### src/rtl/dct_coef_collector_if.sv
// Coefficient capture and output stream bundle for the DCT coefficient collector.
// The collector drives through master; the source and consumer side use slave.
interface dct_coef_collector_if #(
   parameter int IN_W  = 18,
   parameter int OUT_W = 16,
   parameter int DEPTH = 8
) ();
   localparam int LVL_W = $clog2(DEPTH) + 1;

   logic signed [IN_W-1:0]  coef_in;
   logic                    coef_done;
   logic signed [OUT_W-1:0] m_data;
   logic [2:0]              m_idx;
   logic                    m_last;
   logic                    m_valid;
   logic                    m_ready;
   logic [LVL_W-1:0]        level;
   logic                    overflow;

   modport master (
      input  coef_in, coef_done, m_ready,
      output m_data, m_idx, m_last, m_valid, level, overflow
   );

   modport slave (
      output coef_in, coef_done, m_ready,
      input  m_data, m_idx, m_last, m_valid, level, overflow
   );
endinterface

### src/rtl/dct_coef_collector.sv
// Captures DCT coefficients on the done strobe, tags frame position, rounds/scales/
// saturates to OUT_W bits and buffers them in a FIFO behind a valid/ready handshake.
module dct_coef_collector #(
   parameter int IN_W  = 18,
   parameter int OUT_W = 16,
   parameter int SHIFT = 2,
   parameter int NCOEF = 4,
   parameter int DEPTH = 8
) (
   input logic                 clk,
   input logic                 rst,
   dct_coef_collector_if.master bus
);
   localparam int PTR_W  = $clog2(DEPTH);
   localparam int CNT_W  = PTR_W + 1;
   localparam int EXT_W  = ((IN_W > OUT_W) ? IN_W : OUT_W) + SHIFT + 2;
   localparam int RND_SH = (SHIFT > 0) ? SHIFT - 1 : 0;

   localparam logic signed [EXT_W-1:0] RND     = (SHIFT > 0) ? (EXT_W'(1) << RND_SH) : '0;
   localparam logic signed [EXT_W-1:0] SAT_MAX = {{(EXT_W-OUT_W+1){1'b0}}, {(OUT_W-1){1'b1}}};
   localparam logic signed [EXT_W-1:0] SAT_MIN = {{(EXT_W-OUT_W+1){1'b1}}, {(OUT_W-1){1'b0}}};
   localparam logic [2:0]              IDX_LAST = 3'(NCOEF - 1);
   localparam logic [CNT_W-1:0]        CNT_FULL = CNT_W'(DEPTH);

   // Round half up, floor-shift, then clamp into the signed OUT_W range.
   function automatic logic signed [OUT_W-1:0] round_sat(input logic signed [IN_W-1:0] x);
      logic signed [EXT_W-1:0] ext;
      ext = EXT_W'(x);
      ext = (ext + RND) >>> SHIFT;
      if (ext > SAT_MAX) begin
         return SAT_MAX[OUT_W-1:0];
      end else if (ext < SAT_MIN) begin
         return SAT_MIN[OUT_W-1:0];
      end
      return ext[OUT_W-1:0];
   endfunction

   logic signed [OUT_W-1:0] data_mem [DEPTH];
   logic [2:0]              idx_mem  [DEPTH];
   logic                    last_mem [DEPTH];

   logic [PTR_W-1:0] wr_ptr, rd_ptr;
   logic [CNT_W-1:0] count;
   logic [2:0]       cap_idx;
   logic             overflow;

   // Stage 0: combinational scaling of the strobed coefficient.
   logic signed [OUT_W-1:0] scaled_p0;
   logic                    vld_p0;
   logic                    nonempty, pop, push;

   assign scaled_p0 = round_sat(bus.coef_in);
   assign vld_p0    = bus.coef_done;
   assign nonempty  = (count != '0);
   assign pop       = nonempty & bus.m_ready;
   assign push      = vld_p0 & ((count < CNT_FULL) | pop);

   // Stage 1: FIFO storage (data path, never reset).
   always_ff @(posedge clk) begin
      if (push) begin
         data_mem[wr_ptr] <= scaled_p0;
         idx_mem[wr_ptr]  <= cap_idx;
         last_mem[wr_ptr] <= (cap_idx == IDX_LAST);
      end
   end

   always_ff @(posedge clk) begin
      if (rst) begin
         wr_ptr   <= '0;
         rd_ptr   <= '0;
         count    <= '0;
         cap_idx  <= '0;
         overflow <= 1'b0;
      end else begin
         if (push) wr_ptr <= wr_ptr + 1'b1;
         if (pop)  rd_ptr <= rd_ptr + 1'b1;
         if (push && !pop) begin
            count <= count + 1'b1;
         end else if (pop && !push) begin
            count <= count - 1'b1;
         end
         if (vld_p0 && !push) overflow <= 1'b1;
         // Frame position advances on drops too, keeping tags aligned with the source.
         if (vld_p0) cap_idx <= (cap_idx == IDX_LAST) ? 3'd0 : cap_idx + 3'd1;
      end
   end

   // Head entry is masked while empty so stale storage never shows on the bus.
   assign bus.m_valid  = nonempty;
   assign bus.m_data   = nonempty ? data_mem[rd_ptr] : '0;
   assign bus.m_idx    = nonempty ? idx_mem[rd_ptr]  : 3'd0;
   assign bus.m_last   = nonempty ? last_mem[rd_ptr] : 1'b0;
   assign bus.level    = count;
   assign bus.overflow = overflow;
endmodule

### src/flat_wrapper.sv
// flat-port wrapper written by rule: the top's interface ports become plain ports
module dct_coef_collector_flat 
#(
   parameter int IN_W  = 18,
   parameter int OUT_W = 16,
   parameter int SHIFT = 2,
   parameter int NCOEF = 4,
   parameter int DEPTH = 8
)
  (clk, rst, bus_coef_in, bus_coef_done, bus_m_ready, bus_m_data, bus_m_idx, bus_m_last, bus_m_valid, bus_level, bus_overflow);
  dct_coef_collector_if #(.IN_W(IN_W), .OUT_W(OUT_W), .DEPTH(DEPTH)) bus_i ();
  input logic clk;
  input logic rst;
  input wire logic [$bits(bus_i.coef_in)-1:0] bus_coef_in;
  input wire logic [$bits(bus_i.coef_done)-1:0] bus_coef_done;
  input wire logic [$bits(bus_i.m_ready)-1:0] bus_m_ready;
  output wire logic [$bits(bus_i.m_data)-1:0] bus_m_data;
  output wire logic [$bits(bus_i.m_idx)-1:0] bus_m_idx;
  output wire logic [$bits(bus_i.m_last)-1:0] bus_m_last;
  output wire logic [$bits(bus_i.m_valid)-1:0] bus_m_valid;
  output wire logic [$bits(bus_i.level)-1:0] bus_level;
  output wire logic [$bits(bus_i.overflow)-1:0] bus_overflow;
  assign bus_i.coef_in = bus_coef_in;
  assign bus_i.coef_done = bus_coef_done;
  assign bus_i.m_ready = bus_m_ready;
  assign bus_m_data = bus_i.m_data;
  assign bus_m_idx = bus_i.m_idx;
  assign bus_m_last = bus_i.m_last;
  assign bus_m_valid = bus_i.m_valid;
  assign bus_level = bus_i.level;
  assign bus_overflow = bus_i.overflow;
  dct_coef_collector #(.IN_W(IN_W), .OUT_W(OUT_W), .SHIFT(SHIFT), .NCOEF(NCOEF), .DEPTH(DEPTH)) u_core (.clk(clk), .rst(rst), .bus(bus_i));
endmodule
### config.mk
export PLATFORM = asap7
export DESIGN_NAME = dct_coef_collector_flat
export DESIGN_NICKNAME = d
export VERILOG_FILES = /design/src/rtl/dct_coef_collector_if.sv /design/src/rtl/dct_coef_collector.sv /design/src/flat_wrapper.sv
export SDC_FILE = /design/constraint.sdc
export NUM_CORES = 1
export LEC_CHECK = 0
export ABC_AREA = 0
export BUFFER_PORTS_ARGS = -buffer_cell BUFx2_ASAP7_75t_R
export CAP_MARGIN = 10
export CELL_PAD_IN_SITES_DETAIL_PLACEMENT = 2
export CELL_PAD_IN_SITES_GLOBAL_PLACEMENT = 2
export CORE_MARGIN = 1
export CORE_UTILIZATION = 37
export CORNER = BC
export DETAILED_ROUTE_END_ITERATION = 10
export PLACE_DENSITY = 0.9
export RECOVER_POWER = 100
export REMOVE_ABC_BUFFERS = 1
export SYNTH_ARGS = -nofsm -noshare
export SYNTH_HDL_FRONTEND = slang
export SYNTH_SLANG_ARGS = --single-unit
### constraint.sdc
# times in ps, capacitances in fF
create_clock -name clk -period 200 [get_ports clk]
set_clock_uncertainty 5 [all_clocks]
set_input_delay 40 -clock clk [delete_from_list [all_inputs] [get_ports clk]]
set_output_delay 40 -clock clk [all_outputs]
set_load 1 [all_outputs]
==> results, run 1 <==
- The number of placement rows is 69.
- Using the TritonRoute via totals, the vias-per-cell ratio works out to 7.94.
- The H-tree depth reported by CTS is 4.
- The routed wire length is 4.21 mm.
- The initial standard-cell utilization of the core is 0.376.
- The later-pin clock latency in the skew report is 65 ps.
- The sequential area share after synthesis is 0.392.
- In this run the mean area of a mapped cell was 0.127 µm².
- In this run the vertical extent of the chip is 20.9 µm.
- The worst setup path is captured at a primary output.
- The tree built by TritonCTS fans out to 177 sinks.
- The clock-pin slew reported for the worst setup and hold paths after clock tree synthesis is 15 ps.
- The worst reg-to-reg setup slack is -16 ps.
- The most frequently used cell type in the post-synthesis netlist is NAND2x1_ASAP7_75t_R.
- After detailed placement, the total cell area comes to 143 µm².
- The global-route usage over all layers is 0.101.
- The run finished, with violations left.
- The total of fill cells in the finished design is 2051.
- The slowest stage cell on the critical path is DFFHQNx3_ASAP7_75t_R.
- The share of total power dissipated in the clock network is 0.267.
- The analysis attributes to cell leakage a power of 109 nW.
- The top flip-flop cell by instance count after synthesis is DFFHQNx1_ASAP7_75t_R.
- The synthesis-stage register bit count is 177.
- The total overflow left after global routing is 0.
- Relative to the synthesized area, the layout overhead comes to 17.5%.
- The total power density per cell area is 31200 mW/mm².
- With fillers left out, the area of the finished cells amounts to 155 µm².
- For this run, the detailed router's first-pass iteration total came to 4.
- Cell internal power was estimated by the tool at 3.37 mW.
- The distinct cell type count of the synthesized netlist is 35.
- The element type at the critical path start is a flop.
- The final max-slew violation count is 0.
- At the pin with the least slew margin, the transition time is 75.5 ps.
- The commonest cells after synthesis are 207 x NAND2x1_ASAP7_75t_R, 177 x DFFHQNx1_ASAP7_75t_R, 104 x OA21x2_ASAP7_75t_R.
- At the end of routability-driven placement, the weighted congestion stood at 0.556.
- Along the worst path, the maximum fanout reaches 8.
- The number of global-route vias before repair was 9773.
- In this run the worst hold path is classified as input pin to flop.
- The largest net degree at the start of global routing is 33.
- The longest individual stage delay on the worst path is 55 ps.
- For this run, the number of Yosys warnings is 1.
- The minimum hold slack is 7.11 ps.
- Of the total power, the share spent switching nets is 0.300.
- The count of final hold-check violations was 0.
- The total half-perimeter wirelength after legalization and detailed placement is 2.21 mm.
- For this design the total switching power over the nets is 1.45 mW.
- The first global-routing pass estimated 5.49 mm of wire.
- Data arrives at the worst endpoint at 258 ps.
- The die covers 435 µm².
- The width of the chip is 20.9 µm.
- The routed wire length per instance is 3.22 µm.
- The worst endpoint required time is 155 ps.
- Setup repair after global routing could not meet its margin everywhere.
- The area share of the largest cell type after synthesis is 0.392.
- The via count of the routed design is 10373.
- The fmax is 3300 MHz.
- The instance count of the mapped netlist is 1037.
- Setup violations remaining at the end of the flow were counted as 78.
- The category of the critical setup timing path is flop to primary output.
- Yosys attributes the largest share of cell area to DFFHQNx1_ASAP7_75t_R 39%, NAND2x1_ASAP7_75t_R 14%, OA21x2_ASAP7_75t_R 8.1%, OA211x2_ASAP7_75t_R 7.9%, AO21x1_ASAP7_75t_R 3.7%.
- The final reports fail on setup timing.
- Setup slack on the critical path of the routed design comes to -103 ps.
- In the synthesized netlist the async set-or-reset flop fraction comes to 0.
- The count of buffering cells on the critical path with inverters included is 4.
- The longest clock path from root to sink contains 2 buffers.
- Walking the worst path, the cells encountered are BUFx12f, BUFx3, BUFx12f, NAND2x1, OA211x2, OR3x1, AND3x1, BUFx2.
- The detail route stage leaves a number of antenna-violating nets equal to 0.
- Clock tree synthesis inserted a total of 17 buffers.
- After detailed routing, the number of remaining DRC violations is 0.
- The root buffer cell is BUFx4_ASAP7_75t_R.
- Headroom to the max-slew limit came out at 0.764.
- The register share of total power is 0.431.
- Of the cells placed in the final design, the portion with a size suffix greater than 1 is 0.424.
- The number of diodes is 0.
- The number of DRC markers in iteration 0 is 223.
- Input and output buffers added on the ports amount to 46.
- The mapped netlist covers 132 µm².
- The cell with the most instances on the worst path is BUFx12f_ASAP7_75t_R.
- During I/O placement, the number of pins put on the boundary was 48.
- The placeable core region is 350 µm².
- The net count of the finished layout is 1178.
- The number of maximum-capacitance violations is 0.
- The TritonCTS clock tree is built.
- The combinational share of power is 0.302.
- The maximum vdd drop is 0.00814 V.
- The post-layout minimum cycle time is 303 ps.
- The final critical-path share of the clock period is 1.51.
- The biggest area contributor in the post-synthesis netlist is DFFHQNx1_ASAP7_75t_R.
- Grouping stages by cell kind, the critical path spends the most delay in buffers and inverters.
-- tightest hold or removal path, stage by stage --
cell	delay [ps]
BUFx2_ASAP7_75t_R	10
BUFx2_ASAP7_75t_R	14
BUFx2_ASAP7_75t_R	14
NOR2x1_ASAP7_75t_R	9
-- worst paths after layout --
| check | start | end | depth (start not counted) |
|---|---|---|---|
| setup / recovery | flop | bus_m_idx[2] | 8 |
| hold / removal | rst | u_core.wr_ptr[1]$_SDFFE_PP0P_ | 4 |
| setup reg to reg | u_core.bus.level[3]$_SDFFE_PP0P_ | u_core.data_mem[0][9]$_DFFE_PP_ | 6 |
| hold reg to reg | u_core.data_mem[3][2]$_DFFE_PP_ | u_core.data_mem[3][2]$_DFFE_PP_ | 2 |
-- power by group through the flow --
stage	combinational [mW]	clock [mW]	sequential, mW
2_1_floorplan	1.02	0	2.13
3_3_place_gp	1.27	0	2.09
3_5_place_dp	1.29	0	2.09
4_1_cts	1.36	1.28	2.06
5_1_grt	1.50	1.32	2.09
6_report	1.45	1.29	2.08
-- metrics by stage --
stage / setup TNS, ps / worst slack [ps] / std cells / util / total power [mW]
finish: -2333 / -103 / 1307 / 0.442 / 4.82
global route: -2889 / -110 / 1307 / 0.442 / 4.91
CTS: -1919 / -95.6 / 1285 / 0.432 / 4.70
detailed placement: -1176 / -29.7 / 1239 / 0.408 / 3.39
global placement: -1065 / -29.0 / 1239 / 0.408 / 3.35
floorplan: -10632 / -333 / 955 / - / 3.15
-- placed cells by master (no fill, tap or decap), drive strengths merged, types with 4 or more instances in the layout --
| cell | instances |
|---|---|
| NOR2 | 21 |
| OR4 | 11 |
| AOI21 | 4 |
| AND3 | 37 |
| DFFHQN | 177 |
| OR3 | 47 |
| NAND2 | 207 |
| XOR2 | 5 |
| OA21 | 104 |
| AO21 | 56 |
| NAND3 | 11 |
| OAI21 | 4 |
| OA31 | 17 |
| AND4 | 12 |
| XNOR2 | 4 |
| OA211 | 89 |
| AND5 | 4 |
| BUF | 205 |
| AND2 | 30 |
| INV | 109 |
-- cell type report --
cell class / count / area (µm²) / share of cell area
timing repair buffer: 182 / 18.3 / 0.118
tap: 138 / 4.02 / 0.0260
inverter: 103 / 4.59 / 0.0297
clock inverter: 9 / 1.62 / 0.0105
clock buffer: 23 / 4.69 / 0.0304
sequential: 177 / 51.6 / 0.334
multi-input combinational: 675 / 69.7 / 0.451
-- logic make-up after synthesis --
family,Yosys count,share of synthesized area
AND/OR/NAND/NOR,383,0.266
AO/OA/AOI/OAI,283,0.245
buffers and inverters,185,0.0855
flip-flops,177,0.392
XOR/XNOR,9,0.0110
-- flip-flops by register name (all words and copies together), names as in the netlist, named ones only --
name                 count
u_core.data_mem        128
u_core.idx_mem          24
u_core.last_mem          8
u_core.bus.level         4
u_core.cap_idx           3
u_core.rd_ptr            3
u_core.wr_ptr            3
u_core.bus.overflow      1
-- layer usage --
layer	share of wire	up-vias	global-route usage	wire [µm]
M1	-	3730	-	-
M2	0.35	5995	0.208	1470
M3	0.56	552	0.237	2350
M4	0.067	96	0.0148	282
M5	0.024	0	0.0250	103
M6	0	0	0	0
M7	0	-	0	0
-- repair_timing --
| item | in CTS | in global routing |
|---|---|---|
| setup endpoints to repair | 23 | 67 |
| setup buffers | 11 | 14 |
| hold buffers | 2 | 0 |
| gates resized for setup | 19 | 50 |
| hold endpoints to repair | 2 | 0 |
| gates cloned | 2 | 8 |
| pin swaps | 1 | 12 |
Power figures use the tool's default switching activity.
==> inputs of run 2 (changes only) <==
RECOVER_POWER = 50   (was 100)
==> run 2 against run 1 <==
Compared with the run above: the flow still finishes with violations (setup timing); clock power about the same; global-route usage unchanged; register-to-register slack improved by 7 ps; maximum frequency decreased by 0.23%.
==> results, run 2 (synthesized netlist as in run 1, its figures left out) <==
- The routed wire length per instance is 3.22 µm (about the same).
- The number of DRC markers in iteration 0 is 194 (was 223).
- The initial standard-cell utilization of the core was 0.376 (unchanged).
- The share of post-route cells with drive strength above 1 was 0.426 (was 0.424).
- The highest routing layer actually used is M5 (unchanged).
- The count of input and output buffers came to 46 (unchanged).
- The H-tree depth reported by CTS is 4 (unchanged).
- The leakage power is 110 nW (was 109 nW).
- The via count of the routed design was 10430 (was 10373).
- The total I/O pin count came to 48 (unchanged).
- The number of routed nets with antenna violations is 0 (unchanged).
- Largest registers: u_core.data_mem x128, u_core.idx_mem x24, u_core.last_mem x8 (unchanged).
- The number of sinks driven by the clock tree is 177 (unchanged).
- The final routed DRC violation total is 0 (unchanged).
- The number of diodes came to 0 (unchanged).
- The number of maximum-capacitance violations is 0 (unchanged).
- The total of fill cells in the finished design is 2044 (was 2051).
- Commonest cells after routing, fill and taps aside: 191 x NAND2x1_ASAP7_75t_R, 176 x DFFHQNx1_ASAP7_75t_R, 104 x OA21x2_ASAP7_75t_R (unchanged).
- The cell class contributing the biggest share of worst-path delay was buffers and inverters (unchanged).
- The routed length on M4 came to 281 µm (was 282 µm).
- The later-pin clock latency in the skew report is 66 ps (was 65 ps).
- The height of the chip is 20.9 µm (unchanged).
- The number of flip-flops under the largest register name is 128 (unchanged).
- The count of cells along the worst hold path was 4 (unchanged).
- The slowest stage cell on the critical path is DFFHQNx3_ASAP7_75t_R (unchanged).
- The cell count of the worst reg-to-reg path came to 6 (unchanged).
- The critical path capture point type is a primary output (unchanged).
- The number of detailed-routing iterations run before antenna repair came to 4 (unchanged).
- The routability congestion estimate is 0.556 (unchanged).
- Ordered cell list for the critical path: BUFx12f, BUFx3, BUFx12f, NAND2x1, OA211x2, OR3x1, AND3x1, BUFx2 (unchanged).
- Failing checks: setup timing (unchanged).
- The total power density per cell area is 31100 mW/mm² (was 31200 mW/mm²).
- The worst hold path class is input pin to flop (unchanged).
- The relative slew slack is 0.762 (was 0.764).
- The category of the critical setup timing path is flop to primary output (unchanged).
- The number of global-route vias before repair is 9773 (unchanged).
- The global-route usage over all layers came to 0.101 (unchanged).
- The terminus of the critical flop-to-flop path is u_core.data_mem[5][4]$_DFFE_PP_ (was u_core.data_mem[0][9]$_DFFE_PP_).
- The final critical-path share of the clock period was 1.52 (was 1.51).
- The end point of the most critical hold path is u_core.wr_ptr[1]$_SDFFE_PP0P_ (unchanged).
- The critical-path maximum fanout is 8 (unchanged).
- The width of the chip came to 20.9 µm (unchanged).
- The routed wire length is 4.21 mm (about the same).
- The source of the worst hold timing path was rst (unchanged).
- The maximum vdd drop is 0.00814 V (about the same).
- Setup repair after global routing missed its margin: true (unchanged).
- The largest net degree at the start of global routing is 33 (unchanged).
- The TritonCTS clock tree is built (unchanged).
- The element type at the critical path start is a flop (unchanged).
- The layout-stage area growth over the synthesis result is 17.7% (was 17.5%).
- The number of placement rows is 69 (unchanged).
- The net count reported at finish is 1178 (unchanged).
- The post-layout minimum cycle time is 304 ps (was 303 ps).
- The routed length on M3 is 2.35 mm (about the same).
- The maximum buffer depth of the clock tree was 2 (unchanged).
- The reg-to-reg critical path startpoint is u_core.bus.level[3]$_SDFFE_PP0P_ (unchanged).
- The fmax is 3290 MHz (was 3300 MHz).
- The most frequent standard cell in the layout excluding fill and tap cells is NAND2x1_ASAP7_75t_R (unchanged).
- The final max-slew violation count was 0 (unchanged).
- The total half-perimeter wirelength after legalization and detailed placement is 2.21 mm (unchanged).
- The cell with the most instances on the worst path is BUFx12f_ASAP7_75t_R (unchanged).
- The total congestion overflow is 0 (unchanged).
- The count of buffering cells on the critical path with inverters included came to 4 (unchanged).
- The post-detailed-route via-to-cell ratio is 7.98 (was 7.94).
- The overall die area is 435 µm² (unchanged).
- The global-route wire length before repair was 5.49 mm (unchanged).
- The clock-pin slew reported for the worst setup and hold paths after clock tree synthesis is 15 ps (about the same).
- The worst endpoint required time is 155 ps (about the same).
- The register with the most flip-flops is u_core.data_mem (unchanged).
- The count of final hold-check violations is 0 (unchanged).
- The worst setup slack before clock tree synthesis came to -29.7 ps (unchanged).
- The number of buffers created by CTS came to 17 (unchanged).
- The worst reg-to-reg setup slack is -9 ps (was -16 ps).
- The signal arrival time at the worst endpoint is 259 ps (was 258 ps).
- The placeable core region is 350 µm² (unchanged).
- The power consumption is 4.82 mW (about the same).
- The slew at the pin with the worst max-slew slack is 76.2 ps (was 75.5 ps).
- The final number of setup-violating endpoints was 68 (was 78).
- The setup slack after layout is -104 ps (was -103 ps).
- The longest individual stage delay on the worst path is 54 ps (was 55 ps).
- The root buffer cell is BUFx4_ASAP7_75t_R (unchanged).
- Result of the run: finished, violations left (unchanged).
- The M2 wire length is 1.48 mm (was 1.47 mm).
-- run 2: changes by cell type in the layout (fill, tap and decap cells not counted) --
cell and delta:
BUFx4f_ASAP7_75t_R -1, OR4x1_ASAP7_75t_R -2, OR4x2_ASAP7_75t_R +2, BUFx6f_ASAP7_75t_R +4, BUFx2_ASAP7_75t_R -3
-- run 2: stage by stage --
stage               cell area, µm²  instances  hold slack, ps   util  setup TNS [ps]
global route                   155       1307            4.27  0.442           -2599
CTS                            151       1285            1.87  0.432           -1919
detailed placement             143       1239            40.0  0.408           -1176
global placement               143       1239            40.0  0.408           -1065
floorplan                      125        955            31.3      -          -10632
finish                         155       1307            6.97  0.442           -2167
-- run 2: repair_timing --
action / in CTS / in global routing
hold endpoints to repair: 2 / 0
resized for setup: 19 / 50
gates cloned: 2 / 8
setup buffers: 11 / 14
endpoints found under the setup margin: 23 / 67
hold buffers: 2 / 0
pin swaps: 1 / 12
-- run 2: worst max path at each step --
stage / end / cells after the start
2_1_floorplan: bus_m_data[11] / 4
3_3_place_gp: bus_m_data[9] / 7
3_5_place_dp: bus_m_data[9] / 7
4_1_cts: bus_m_data[15] / 7
5_1_grt: bus_m_idx[2] / 8
6_report: bus_m_idx[2] / 8
-- run 2: final cells by class --
cell class | instances | area, µm² | share of cell area
Multi-Input combinational cell | 675 | 69.8 | 0.450
Sequential cell | 177 | 51.6 | 0.333
Timing Repair Buffer | 182 | 18.5 | 0.120
Clock buffer | 23 | 4.69 | 0.0303
Inverter | 103 | 4.59 | 0.0297
Tap cell | 138 | 4.02 | 0.0260
Clock inverter | 9 | 1.62 | 0.0104
-- run 2: routing by layer --
| layer | GRT usage | vias up |
|---|---|---|
| M1 | - | 3730 |
| M2 | 0.208 | 6062 |
| M3 | 0.237 | 546 |
| M4 | 0.0148 | 92 |
| M5 | 0.0250 | 0 |
| M6 | 0 | 0 |
| M7 | 0 | - |
-- run 2: worst register-to-register path: stages (launching register included) --
cell and delay, ps:
DFFHQNx1_ASAP7_75t_R 41, BUFx2_ASAP7_75t_R 23, OAI21x1_ASAP7_75t_R 20, OR4x1_ASAP7_75t_R 39, BUFx2_ASAP7_75t_R 33, NAND2x1_ASAP7_75t_R 24
OA21x2_ASAP7_75t_R 17
-- run 2: power breakdown --
part	switching, mW	internal (mW)	total, mW
sequential	0.240	1.84	2.08
combinational	0.617	0.837	1.45
clock	0.588	0.697	1.29
==> inputs of run 3 (changes only) <==
PLACE_DENSITY = 0.85   (was 0.9)
==> run 3 against run 2 <==
Compared with the run above: combinational power rose by 7%; die area did not move; sequential power barely moved; the flow still finishes with violations (setup timing); non-clock buffer count rose by 27; total power rose by 2.8%; largest power group unchanged; worst hold slack got worse by 1.5 ps; critical endpoint is now bus_m_data[6]; sequential share of layout area fell by 1.9 points; design area rose by 6.1%; via count fell by 1.5%; first-iteration DRC count rose by 3.1%.
==> results, run 3 (synthesized netlist as in run 1, its figures left out) <==
- Result of the run: finished, violations left (unchanged).
- Failing checks: setup timing (unchanged).
- The final max-slew violation count was 0 (unchanged).
- The overall die area was 435 µm² (unchanged).
- The final routed DRC violation total is 0 (unchanged).
- The category of the critical setup timing path is flop to primary output (unchanged).
- The global-route wire length before repair is 4.91 mm (was 5.49 mm).
- The final number of setup-violating endpoints is 137 (was 68).
- The layout-stage area growth over the synthesis result was 24.8% (was 17.7%).
- The final cell count without fillers is 1334 (was 1307).
- The routability congestion estimate came to 0.552 (was 0.556).
- The clock-pin slew reported for the worst setup and hold paths after clock tree synthesis was 15 ps (about the same).
- The post-placement cell area is 143 µm² (about the same).
- The post-layout minimum cycle time is 307 ps (was 304 ps).
- The worst hold path class is input pin to flop (unchanged).
- The final critical-path share of the clock period was 1.53 (was 1.52).
- The TritonCTS clock tree is built (unchanged).
- The number of sinks driven by the clock tree came to 177 (unchanged).
- The total I/O pin count is 48 (unchanged).
- The root buffer cell is BUFx4_ASAP7_75t_R (unchanged).
- The reg-to-reg critical path startpoint is u_core.bus.level[3]$_SDFFE_PP0P_ (unchanged).
- The slew at the pin with the worst max-slew slack was 74.8 ps (was 76.2 ps).
- The end point of the most critical hold path is u_core.bus.level[3]$_SDFFE_PP0P_ (was u_core.wr_ptr[1]$_SDFFE_PP0P_).
- The count of cells along the worst hold path came to 4 (unchanged).
- The cell total after placement came to 1244 (was 1239).
- The source of the worst hold timing path is rst (unchanged).
- The signal arrival time at the worst endpoint is 262 ps (was 259 ps).
- The share of post-route cells with drive strength above 1 is 0.485 (was 0.426).
- The total half-perimeter wirelength after legalization and detailed placement is 2.16 mm (was 2.21 mm).
- The maximum buffer depth of the clock tree came to 2 (unchanged).
- The count of final hold-check violations is 0 (unchanged).
- The initial standard-cell utilization of the core is 0.376 (unchanged).
- The power consumption is 4.95 mW (was 4.82 mW).
- The number of diodes is 0 (unchanged).
- The later-pin clock latency in the skew report was 66 ps (about the same).
- The leakage power came to 124 nW (was 110 nW).
- The relative slew slack is 0.766 (was 0.762).
- The cell count of the worst reg-to-reg path came to 7 (was 6).
- The worst endpoint required time came to 155 ps (about the same).
- The fmax is 3260 MHz (was 3290 MHz).
- The number of global-route vias before repair is 9370 (was 9773).
- The via count of the routed design is 10270 (was 10430).
- The setup slack after layout was -107 ps (was -104 ps).
- The global-route usage over all layers came to 0.0903 (was 0.101).
- The count of input and output buffers is 46 (unchanged).
- The largest net degree at the start of global routing came to 26 (was 33).
- The net count reported at finish is 1205 (was 1178).
- The maximum vdd drop was 0.00702 V (was 0.00814 V).
- The number of maximum-capacitance violations was 0 (unchanged).
- The critical path capture point type is a primary output (unchanged).
- The critical-path maximum fanout is 17 (was 8).
- The number of flip-flops under the largest register name came to 128 (unchanged).
- The height of the chip was 20.9 µm (unchanged).
- The number of detailed-routing iterations run before antenna repair is 5 (was 4).
- The worst reg-to-reg setup slack is -20 ps (was -9 ps).
- Setup repair after global routing missed its margin: true (unchanged).
- The number of buffers created by CTS is 17 (unchanged).
- The total congestion overflow was 0 (unchanged).
- The number of DRC markers in iteration 0 is 200 (was 194).
- Commonest cells after routing, fill and taps aside: 176 x DFFHQNx1_ASAP7_75t_R, 140 x NAND2x1_ASAP7_75t_R, 104 x OA21x2_ASAP7_75t_R (was 191 x NAND2x1_ASAP7_75t_R, 176 x DFFHQNx1_ASAP7_75t_R, 104 x OA21x2_ASAP7_75t_R).
- The total of fill cells in the finished design was 2069 (was 2044).
- The number of placement rows came to 69 (unchanged).
- The element type at the critical path start is a flop (unchanged).
- The H-tree depth reported by CTS is 4 (unchanged).
- The routed wire length came to 4.02 mm (was 4.21 mm).
- The placeable core region is 350 µm² (unchanged).
- The register with the most flip-flops is u_core.data_mem (unchanged).
- Largest registers: u_core.data_mem x128, u_core.idx_mem x24, u_core.last_mem x8 (unchanged).
- The number of routed nets with antenna violations came to 0 (unchanged).
- The post-detailed-route via-to-cell ratio came to 7.70 (was 7.98).
- The terminus of the critical flop-to-flop path is u_core.data_mem[1][9]$_DFFE_PP_ (was u_core.data_mem[5][4]$_DFFE_PP_).
- The width of the chip was 20.9 µm (unchanged).
- The most frequent standard cell in the layout excluding fill and tap cells was DFFHQNx1_ASAP7_75t_R (was NAND2x1_ASAP7_75t_R).
- The area of all placed cells without fillers is 164 µm² (was 155 µm²).
- The routed wire length per instance is 3.02 µm (was 3.22 µm).
- The total power density per cell area came to 30100 mW/mm² (was 31100 mW/mm²).
## run 3: cell count changes in the layout (fill, tap and decap cells not counted), moves of 15 or more
cell | previous run | this run
BUFx3_ASAP7_75t_R | 84 | 99
NAND2x2_ASAP7_75t_R | 16 | 67
BUFx6f_ASAP7_75t_R | 27 | 48
NAND2x1_ASAP7_75t_R | 191 | 140
AND2x4_ASAP7_75t_R | 2 | 21
AND2x2_ASAP7_75t_R | 28 | 9
BUFx2_ASAP7_75t_R | 58 | 43
## run 3: routing by layer
metal  GRT usage  up-vias  wire, µm
M1             -     3784         -
M5        0.0214        0        90
M7             0        -         0
M2         0.193     5978      1460
M4        0.0177       84       233
M6             0        0         0
M3         0.202      424      2240
## run 3: metrics by stage
step                setup slack (ps)  hold slack (ps)  utilization  setup TNS (ps)
finish                          -107             5.52        0.469           -3276
detailed placement             -25.4             39.9        0.410            -773
global route                    -117             2.62        0.469           -3949
floorplan                       -333             31.3            -          -10632
global placement               -25.2             39.7        0.410            -676
CTS                            -97.3             2.49        0.434           -1967
## run 3: report_power, final
part,leakage (nW),internal [mW],total (mW),switching (mW)
Clock,5.34,0.680,1.29,0.610
Combinational,93.1,0.929,1.55,0.619
Sequential,25.9,1.84,2.11,0.275
Total,124,3.44,4.95,1.50
## run 3: worst max-delay path, cell delays in order (launching register included)
cell and delay [ps]:
DFFHQNx3_ASAP7_75t_R 56, BUFx12f_ASAP7_75t_R 19, BUFx12f_ASAP7_75t_R 20, NAND2x1_ASAP7_75t_R 9, OA211x2_ASAP7_75t_R 29, OR3x1_ASAP7_75t_R 22
AND3x1_ASAP7_75t_R 15, BUFx3_ASAP7_75t_R 14
## run 3: worst max-delay path by stage
stage                          end  slack [ps]  from  depth (start not counted)
finish               bus_m_data[6]        -107  flop                          7
global route         bus_m_data[6]        -117  flop                          7
global placement     bus_m_data[5]         -25  flop                          7
detailed placement   bus_m_data[7]         -25  flop                          7
CTS                  bus_m_data[6]         -97  flop                          7
floorplan           bus_m_data[11]        -333  flop                          4
## run 3: repair_timing
item	4_1_cts	5_1_grt
pin swaps	3	21
hold endpoints to repair	2	0
cloned	2	15
endpoints found under the setup margin	22	137
setup buffers	5	35
hold buffers	2	0
gates resized for setup	30	167
## run 3: final cells by class
| class | instances | area, µm² | share of cell area |
|---|---|---|---|
| Clock buffer | 21 | 4.48 | 0.0273 |
| Timing Repair Buffer | 209 | 23.3 | 0.142 |
| Clock inverter | 11 | 2.27 | 0.0138 |
| Sequential cell | 177 | 51.6 | 0.314 |
| Tap cell | 138 | 4.02 | 0.0245 |
| Inverter | 103 | 4.59 | 0.0280 |
| Multi-Input combinational cell | 675 | 73.9 | 0.450 |
